### config.mk
export PLATFORM = ihp-sg13g2
export DESIGN_NAME = trace_dump_engine
export DESIGN_NICKNAME = d
export VERILOG_FILES = /design/src/rtl/trace_pkg.sv /design/src/rtl/trace_beat_mux.sv /design/src/rtl/trace_dump_engine.sv
export SDC_FILE = /design/constraint.sdc
export NUM_CORES = 1
export LEC_CHECK = 0
export BUFFER_PORTS_ARGS = -buffer_cell sg13g2_buf_2
export CAP_MARGIN = 20
export CORE_AREA = 20 20 172 289
export DETAILED_ROUTE_END_ITERATION = 8
export DIE_AREA = 0 0 192 309
export GPL_TIMING_DRIVEN = 0
export PLACE_DENSITY = 0.56
export SYNTH_ARGS = -nofsm -noshare
export SYNTH_HDL_FRONTEND = slang
export SYNTH_SLANG_ARGS = --single-unit
### constraint.sdc
create_clock -name clk -period 2.24 [get_ports clk]
set_input_delay 0.336 -clock clk [delete_from_list [all_inputs] [get_ports clk]]
set_output_delay 0.336 -clock clk [all_outputs]
set_load 0.01 [all_outputs]
### src/rtl/trace_pkg.sv
// trace_pkg: state type, frame layout and header constants shared by the
// trace dump engine and its beat selector.
// Optional feature macro: TRACE_HDR_EN (prepends a header beat, shifts indices by 1).
package trace_pkg;

  typedef enum logic [1:0] {
    ST_IDLE   = 2'd0,
    ST_SEND   = 2'd1,
    ST_HALTED = 2'd2
  } trace_state_t;

  localparam int IDX_W = 6;

  localparam logic [15:0] HDR_MAGIC = 16'hA55A;

`ifdef TRACE_HDR_EN
  localparam logic [IDX_W-1:0] IDX_HDR   = 6'd0;
  localparam logic [IDX_W-1:0] IDX_PC    = 6'd1;
  localparam logic [IDX_W-1:0] IDX_INSTR = 6'd2;
  localparam logic [IDX_W-1:0] IDX_RF0   = 6'd3;
  localparam logic [IDX_W-1:0] IDX_MEM0  = 6'd35;
  localparam logic [IDX_W-1:0] IDX_MEM1  = 6'd36;
  localparam logic [IDX_W-1:0] FRAME_LEN = 6'd37;
`else
  localparam logic [IDX_W-1:0] IDX_PC    = 6'd0;
  localparam logic [IDX_W-1:0] IDX_INSTR = 6'd1;
  localparam logic [IDX_W-1:0] IDX_RF0   = 6'd2;
  localparam logic [IDX_W-1:0] IDX_MEM0  = 6'd34;
  localparam logic [IDX_W-1:0] IDX_MEM1  = 6'd35;
  localparam logic [IDX_W-1:0] FRAME_LEN = 6'd36;
`endif

  localparam logic [IDX_W-1:0] IDX_LAST = FRAME_LEN - 6'd1;

endpackage

### src/rtl/trace_beat_mux.sv
// trace_beat_mux: combinational selector that maps a frame beat index to its
// payload and drives the core debug read ports for that beat.
// Optional feature macro: TRACE_HDR_EN (adds the header beat source).
module trace_beat_mux
  import trace_pkg::*;
#(
  parameter logic [31:0] DM_ADDR0 = 32'h0,
  parameter logic [31:0] DM_ADDR1 = 32'h10
) (
  input  logic [IDX_W-1:0] beat_idx,
  input  logic [31:0]      pc,
  input  logic [31:0]      instr,
`ifdef TRACE_HDR_EN
  input  logic [15:0]      frame_cnt,
`endif
  input  logic [31:0]      reg_data,
  input  logic [31:0]      dm_rdata,
  output logic [4:0]       reg_sel,
  output logic [31:0]      dm_addr,
  output logic [31:0]      payload
);

  // Route the requested beat to its source; debug ports idle at 0 otherwise.
  always_comb begin
    reg_sel = '0;
    dm_addr = '0;
    payload = '0;
    if (beat_idx == IDX_PC) begin
      payload = pc;
    end else if (beat_idx == IDX_INSTR) begin
      payload = instr;
    end else if (beat_idx >= IDX_RF0 && beat_idx < IDX_MEM0) begin
      reg_sel = 5'(beat_idx - IDX_RF0);
      // x0 is architecturally zero; never trust the RF read for it.
      payload = (beat_idx == IDX_RF0) ? '0 : reg_data;
    end else if (beat_idx == IDX_MEM0) begin
      dm_addr = DM_ADDR0;
      payload = dm_rdata;
    end else if (beat_idx == IDX_MEM1) begin
      dm_addr = DM_ADDR1;
      payload = dm_rdata;
    end
`ifdef TRACE_HDR_EN
    if (beat_idx == IDX_HDR) begin
      payload = {HDR_MAGIC, frame_cnt};
    end
`endif
  end

endmodule

### src/rtl/trace_dump_engine.sv
// trace_dump_engine: on trigger, stalls the core and streams PC, instruction,
// x0..x31 and two data-memory words as one fixed-length valid/ready frame.
// Optional feature macro: TRACE_HDR_EN (header beat {A55A, frame_count}).
//
// state     | meaning
// ----------+-----------------------------------------------------------
// ST_IDLE   | core running, waiting for trig or halt_req
// ST_SEND   | core stalled, frame beats offered on the stream
// ST_HALTED | frame limit reached or fault dumped; stalled until reset
module trace_dump_engine
  import trace_pkg::*;
#(
  parameter int unsigned MAX_FRAMES = 1000,
  parameter logic [31:0] DM_ADDR0   = 32'h0,
  parameter logic [31:0] DM_ADDR1   = 32'h10
) (
  input  logic        clk,
  input  logic        rstn,
  input  logic        trig,
  input  logic        halt_req,
  input  logic [31:0] pc_in,
  input  logic [31:0] instr_in,
  output logic [4:0]  reg_sel,
  input  logic [31:0] reg_data,
  output logic [31:0] dm_addr,
  input  logic [31:0] dm_rdata,
  output logic        cpu_stall,
  output logic        out_valid,
  input  logic        out_ready,
  output logic [31:0] out_data,
  output logic        out_last,
  output logic        halted
);

  localparam logic [31:0] MAX_W = MAX_FRAMES;

  trace_state_t     state;
  logic [IDX_W-1:0] idx;
  logic [IDX_W-1:0] next_idx;
  logic [15:0]      frame_cnt;
  logic [15:0]      cnt_inc;
  logic             fault;
  logic             limit_hit;
  logic [31:0]      pc_lat;
  logic [31:0]      instr_lat;
  logic [31:0]      mux_pc;
  logic [31:0]      payload;

  // In IDLE the selector looks at beat 0 using the live PC so the first beat
  // is ready on the trigger edge; during SEND it looks one beat ahead.
  assign next_idx  = (state == ST_SEND) ? idx + 6'd1 : '0;
  assign mux_pc    = (state == ST_SEND) ? pc_lat : pc_in;
  assign cnt_inc   = (frame_cnt == 16'hFFFF) ? frame_cnt : frame_cnt + 16'd1;
  assign limit_hit = (MAX_W != 32'd0) && ({16'h0, cnt_inc} == MAX_W);

  trace_beat_mux #(
    .DM_ADDR0 (DM_ADDR0),
    .DM_ADDR1 (DM_ADDR1)
  ) u_beat_mux (
    .beat_idx  (next_idx),
    .pc        (mux_pc),
    .instr     (instr_lat),
`ifdef TRACE_HDR_EN
    .frame_cnt (frame_cnt),
`endif
    .reg_data  (reg_data),
    .dm_rdata  (dm_rdata),
    .reg_sel   (reg_sel),
    .dm_addr   (dm_addr),
    .payload   (payload)
  );

  // Frame sequencer: state, beat index, frame counter and registered stream outputs.
  always_ff @(posedge clk or negedge rstn) begin
    if (!rstn) begin
      state     <= ST_IDLE;
      idx       <= '0;
      frame_cnt <= '0;
      fault     <= 1'b0;
      pc_lat    <= '0;
      instr_lat <= '0;
      out_valid <= 1'b0;
      out_last  <= 1'b0;
      out_data  <= '0;
      cpu_stall <= 1'b0;
      halted    <= 1'b0;
    end else begin
      case (state)
        ST_IDLE: begin
          if (trig || halt_req) begin
            pc_lat    <= pc_in;
            instr_lat <= instr_in;
            fault     <= halt_req;
            idx       <= '0;
            out_data  <= payload;
            out_valid <= 1'b1;
            out_last  <= 1'b0;
            cpu_stall <= 1'b1;
            state     <= ST_SEND;
          end
        end
        ST_SEND: begin
          // A fault seen mid-frame is remembered; the frame still completes.
          if (halt_req) fault <= 1'b1;
          if (out_ready) begin
            if (idx == IDX_LAST) begin
              out_valid <= 1'b0;
              out_last  <= 1'b0;
              idx       <= '0;
              frame_cnt <= cnt_inc;
              if (fault || halt_req || limit_hit) begin
                state  <= ST_HALTED;
                halted <= 1'b1;
              end else begin
                state     <= ST_IDLE;
                cpu_stall <= 1'b0;
              end
            end else begin
              idx      <= next_idx;
              out_data <= payload;
              out_last <= (next_idx == IDX_LAST);
            end
          end
        end
        ST_HALTED: begin
          out_valid <= 1'b0;
          cpu_stall <= 1'b1;
          halted    <= 1'b1;
        end
        default: state <= ST_IDLE;
      endcase
    end
  end

endmodule
==> results.txt, run 1 <==
Worst Skew = 0.00764 ns
Reg clk slew, reported paths = 0.03 ns
later-pin clock latency in the skew report = 0.37 ns
drt pass-1 iters = 4
register bit count reported by yosys = 125
Hold Slack = 0.127 ns
Setup violations, final = 0
CTS tree = done
Max Fclk = 0.475 GHz
total grt overflow = 0
critical path type = reg -> out
die area = 59300 sq um
Area Growth Syn to Fin = 31.9%
leak pwr = 1610 nW
I/O pin total = 206
Final Hold Violating Endpoints = 0
drt initial violations = 313
I/O Buffers = 174
Compound-Gate Fraction of Synth Area = 15.8%
antenna-violating nets left = 0
Max FO, Critical Path = 8
simple-gate share of the synthesized area = 16.1%
Final min period = 2.10 ns
maximum vdd drop = 6.02 mV
mux share of post-synthesis cell area = 5.76%
Worst Max-Slew Pin Slew = 0.558 ns
outcome = finished, violations left
hold_buf cts = 0
pin count of the biggest net entering global routing = 17
Post-Syn Area = 12000 sq um
Place WS = 0.0960 ns
Max Cap Viol = 0
via count = 6349
Final Slew Violations = 0
# rows = 70
via/cell ratio = 6.03
Ys Warns = 1
register-to-register setup slack = 0.20 ns
Layout fillers = 2571
Hold Path Class = in -> reg
TAP cells = 0
final instance area = 15800 sq um
Critical Path RT = 1.90 ns
Crit-path slowest cell = buf_1
Total GRT Usage = 8.01%
failing checks = max-fanout violations
crit share post-route = 94.0%
Unique masters post-synth = 34
Seq/Total Area, Yosys = 51.2%
Detailed Place HPWL = 29200 um
H-Tree Depth = 5
CP max stage delay = 0.19 ns
CP Capture Type = primary output
PwrDens = 691 nW/um^2
drt wl/cell = 33.9 um
final net count = 1185
largest family of logic cells by synthesized area = simple AND/OR/NAND/NOR gates
Root Buffer = buf_8
max_slew headroom = 77.7%
cts bufs inserted = 49
final setup margin = 0.135 ns
Synth Area per Inst = 16.4 sq um
vias in the first global route = 6575
setup TNS = 0 ns
Initial Utilization = 29.8%
die height = 309 um
Worst Setup Start Kind = register
routability congestion estimate = 0.534
clock buffer depth = 3
Core Box Area = 40100 sq um
crit path cell chain = buf_4 > buf_1 > buf_1 > or2_1 > a21oi_1 > o21ai_1 > buf_2 > mux2_1 > nor2_1 > buf_2
drt drc = 0
Critical Path AT = 1.77 ns
post-synthesis xor/xnor area fraction = 0.485%
antenna diode count = 0
initial antenna violation count = 0
RSZ-0062 raised after global routing = no
share of cells above drive strength 1 = 25.6%
first-pass GRT wire length = 50700 um
pins over their fanout limit = 1
Placed Area = 14300 sq um
DIE WIDTH = 192 um
Cells after Synth = 728
Total Wirelength = 35700 um
CTS sink cnt = 125
## synthesized netlist by cell type, drive strengths merged
master / count / area share (%)
or2: 6 / 0.47
buf: 92 / 7.3
a21oi: 30 / 2.3
and2: 3 / 0.23
dfrbpq: 125 / 51
a221oi: 33 / 4.0
nor2: 22 / 1.3
nand2: 70 / 4.2
nor4: 5 / 0.55
and3: 1 / 0.11
tielo: 1 / 0.061
xnor2: 4 / 0.49
nor2b: 6 / 0.49
or3: 4 / 0.42
nand2b: 36 / 2.7
inv: 75 / 3.4
nand3b: 3 / 0.32
nand4: 31 / 2.8
a22oi: 35 / 3.2
or4: 2 / 0.24
o21ai: 82 / 6.2
and4: 5 / 0.62
nor3: 10 / 0.88
mux2: 38 / 5.8
a21o: 1 / 0.11
nand3: 8 / 0.61
## report_power, final
group / switching [mW] / internal (mW)
Sequential: 0.240 / 4.28
Clock: 0.871 / 2.12
Combinational: 1.97 / 1.44
## critical path, delay by kind of cell (launching register included)
family | cells | cell delay, ns
AO/OA/AOI/OAI | 2 | 0.16
AND/OR/NAND/NOR | 2 | 0.25
multiplexers | 1 | 0.16
flip-flops | 1 | 0.17
buffers and inverters | 5 | 0.65
## cell families after synthesis
group / after synthesis
and+or+nand+nor: 212
AOI/OAI and AO/OA: 181
buffers and inverters: 167
DFF: 125
muxes: 38
xor gates and xnor gates: 4
other: 1
## layout make-up
type                            instances  area, sq um  area share [%]
Timing Repair Buffer                  243         2080            13.2
Buffer                                 92          875            5.54
Tie cell                               31          225            1.42
Inverter                               75          408            2.59
Clock inverter                          3         16.3           0.103
Sequential cell                       125         6120            38.8
Clock buffer                           49         1500            9.52
Multi-Input combinational cell        435         4560            28.9
## worst paths after layout
| kind | startpoint | to | cells past startpoint |
|---|---|---|---|
| max | idx[1] | reg_sel[4] | 10 |
| min | reg_data[30] | out_data[30] | 3 |
| max reg2reg | state[1] | instr_lat[2] | 10 |
| min reg2reg | frame_cnt[8] | frame_cnt[8] | 2 |
| max in group asynchronous | rstn | frame_cnt[8] | 5 |
| min in group asynchronous | rstn | pc_lat[13] | 2 |
## per-layer routing
layer   GRT usage (%)  routed length [um]  up-vias
Metal5              0                   0        -
Metal4         0.0905                 984        0
Metal3           11.9               15000      136
Metal2           21.0               19700     2973
Metal1              -                   -     3240
## layout by cell type (no fill, tap or decap), types with 33 or more instances in the layout
master | synthesis | layout
nand2_1 | 70 | 70
buf_1 | 53 | 120
dfrbpq_1 | 125 | 125
inv_1 | 75 | 78
a221oi_1 | 33 | 33
mux2_1 | 38 | 38
buf_8 | 6 | 39
nand2b_1 | 36 | 36
a22oi_1 | 35 | 35
buf_2 | 24 | 200
o21ai_1 | 82 | 82
## per-stage QoR
stage               utilization [%]  power (mW)  cells
floorplan                         -        6.53    758
CTS                            39.3        11.0   1052
detailed placement             35.5        7.96    999
global route                   39.3        11.5   1053
global placement               34.3        7.68    932
finish                         39.3        10.9   1053
## flip-flops by register name (all words and copies together), names as in the netlist
name,cells
cpu_stall,1
fault,1
frame_cnt,16
halted,1
idx,6
instr_lat,32
out_data,32
out_last,1
out_valid,1
pc_lat,32
state,2
## what timing repair did
item | in CTS | in global routing
pin swaps | 1 | 1
endpoints found under the hold margin | 0 | 0
endpoints found under the setup margin | 1 | 6
resized for setup | 0 | 1
setup buffers | 1 | 1
Note: power is estimated with default switching activity, not from simulation.
==> run 2, diff against run 1 <==
CTS_BUF_LIST = sg13g2_buf_8   (was default)
clock period = 2.3 ns   (was 2.24 ns; I/O delays follow)
==> run 2 against run 1 <==
Against the previous run:
- register-to-register slack better by 0.07 ns
- flip-flop and latch count unchanged
- global-route usage about the same
- largest power group unchanged
- sequential share of layout area up 0.88 points
- the run still ends with max-fanout violations unresolved
==> results.txt, run 2 (same netlist as run 1, synthesis figures left out) <==
WP buf/inv = 4 (-1)
Detailed Place HPWL = 29200 um (unchanged)
Final Core Density = 38.5% (-0.88 points)
cell mode on critical path = buf_1
Max Fclk = 0.485 GHz
drt wl/cell = 33.8 um (-0.11%)
final instance area = 15400 sq um (-2.2%)
# rows = 70 (unchanged)
Setup crit end = reg_sel[4]
drt pass-1 iters = 5 (+1)
crit share post-route = 89.6%
CP Capture Type = primary output
H-Tree Depth = 5 (unchanged)
setup TNS = 0 ns (unchanged)
Root Buffer = buf_8
I/O pin total = 206 (unchanged)
Hold Path Class = in -> reg
failing checks = max-fanout violations
antenna diode count = 0 (unchanged)
R2R cell count = 10 (unchanged)
Reg clk slew, reported paths = 0.03 ns (about the same)
first-pass GRT wire length = 50800 um (about the same)
Worst R2R Start = state[1]
Layout fillers = 2607 (+1.4%)
via count = 6340 (-0.14%)
Critical Path RT = 1.96 ns (+0.06 ns)
Total Wirelength = 35600 um (-0.11%)
hold_buf cts = 0 (unchanged)
Hold Slack = 0.203 ns (+0.0760 ns)
CP max stage delay = 0.21 ns (+0.02 ns)
DIE WIDTH = 192 um (unchanged)
Layout Cells excl Fill = 1053 (unchanged)
total grt overflow = 0 (unchanged)
max_slew headroom = 78.6% (+0.91 points)
delay-heaviest family, CP = buffers and inverters
Final Hold Violating Endpoints = 0 (unchanged)
Final Slew Violations = 0 (unchanged)
share of cells above drive strength 1 = 25.5% (-0.19 points)
cts bufs inserted = 49 (unchanged)
die height = 309 um (unchanged)
Setup violations, final = 0 (unchanged)
Critical Path AT = 1.72 ns (-0.05 ns)
critical path type = reg -> out
drt initial violations = 315 (+0.64%)
later-pin clock latency in the skew report = 0.31 ns (-0.06 ns)
Area Growth Syn to Fin = 29.0%
Max FO, Critical Path = 8 (unchanged)
CTS sink cnt = 125 (unchanged)
Worst Max-Slew Pin Slew = 0.536 ns (-0.0227 ns)
Core Box Area = 40100 sq um (unchanged)
vias in the first global route = 6572 (-0.046%)
Worst Setup Start Kind = register
Worst Skew = 0.00410 ns (-0.00353 ns)
crit path cell chain = buf_4 > buf_1 > buf_1 > or2_1 > a21oi_1 > o21ai_1 > mux2_1 > nor2_1 > buf_2
post-CTS sizing = 0 (unchanged)
Max Cap Viol = 0 (unchanged)
routability congestion estimate = 0.534 (unchanged)
commonest non-fill, non-tap cells in the layout = 198 x buf_2, 125 x dfrbpq_1, 122 x buf_1
via/cell ratio = 6.02 (-0.14%)
R2R Path End = instr_lat[2]
Crit-path slowest cell = mux2_1
Placed Area = 14300 sq um (unchanged)
Initial Utilization = 29.8% (unchanged)
TAP cells = 0 (unchanged)
worst setup path start = idx[1]
drt drc = 0 (unchanged)
pins over their fanout limit = 1 (unchanged)
leading cell type in the layout, fill and taps excluded = buf_2
initial antenna violation count = 0 (unchanged)
CTS tree = done
final net count = 1185 (unchanged)
maximum vdd drop = 6.81 mV (+13%)
biggest regs = instr_lat x32, out_data x32, pc_lat x32
pin count of the biggest net entering global routing = 17 (unchanged)
DP Cell Count = 999 (unchanged)
die area = 59300 sq um (unchanged)
Total GRT Usage = 8.03% (+0.018 points)
outcome = finished, violations left
Final min period = 2.06 ns
register-to-register setup slack = 0.27 ns (+0.07 ns)
CP Depth = 9 (-1)
antenna-violating nets left = 0 (unchanged)
PwrDens = 649 nW/um^2 (-6.2%)
I/O Buffers = 174 (unchanged)
clock buffer depth = 3 (unchanged)
RSZ-0062 raised after global routing = no
Register Area = 6120 sq um (unchanged)
area occupied by multi-input gates = 4560 sq um (unchanged)
leak pwr = 1620 nW (+0.51%)
## run 2: area by class of cell
cell class | instances | area share (%)
flip-flops and latches | 125 | 39.7
inverters | 75 | 2.64
multi-input cells | 435 | 29.5
tie cells | 31 | 1.46
plain buffers | 92 | 5.66
clock inverters | 3 | 0.106
repair buffers | 243 | 13.5
clock buffers | 49 | 7.49
## run 2: through the flow
stage	power [mW]	setup WS, ns
floorplan	6.36	0.969
global placement	7.48	0.00544
detailed placement	7.75	0.147
CTS	10.1	0.0942
global route	10.6	0.0387
finish	10.0	0.239
## run 2: worst min path at each step
stage,from,to,slack (ns),cells past startpoint
detailed placement,frame_cnt[8],frame_cnt[8],0.28,2
CTS,reg_data[30],out_data[30],0.18,3
finish,reg_data[30],out_data[30],0.20,3
global route,reg_data[11],out_data[11],0.17,3
global placement,frame_cnt[8],frame_cnt[8],0.27,2
floorplan,frame_cnt[8],frame_cnt[8],0.26,2
## run 2: power by group
| group | internal (mW) | total [mW] | switching [mW] |
|---|---|---|---|
| Sequential | 4.17 | 4.40 | 0.235 |
| Combinational | 1.39 | 3.30 | 1.91 |
| Clock | 1.56 | 2.31 | 0.753 |
| Total | 7.12 | 10.0 | 2.90 |
## run 2: repair_timing
item | 4_1_cts | 5_1_grt
endpoints found under the hold margin | 0 | 0
setup buffers | 0 | 2
setup endpoints to repair | 0 | 1
## run 2: worst reg2reg max path: cells and delay by family, from the launching register on
kind,cells,stage delay (ns)
multiplexers,1,0.22
AND/OR/NAND/NOR,1,0.12
buffers and inverters,8,1.40
flip-flops,1,0.18
## run 2: metal layers
metal	routed length (um)	up-vias	track usage, %	part of all wire, %
Metal1	-	3239	-	-
Metal2	19400	2953	21.1	55
Metal3	15000	148	12.0	42
Metal4	1250	0	0.0905	3.5
Metal5	0	-	0	0
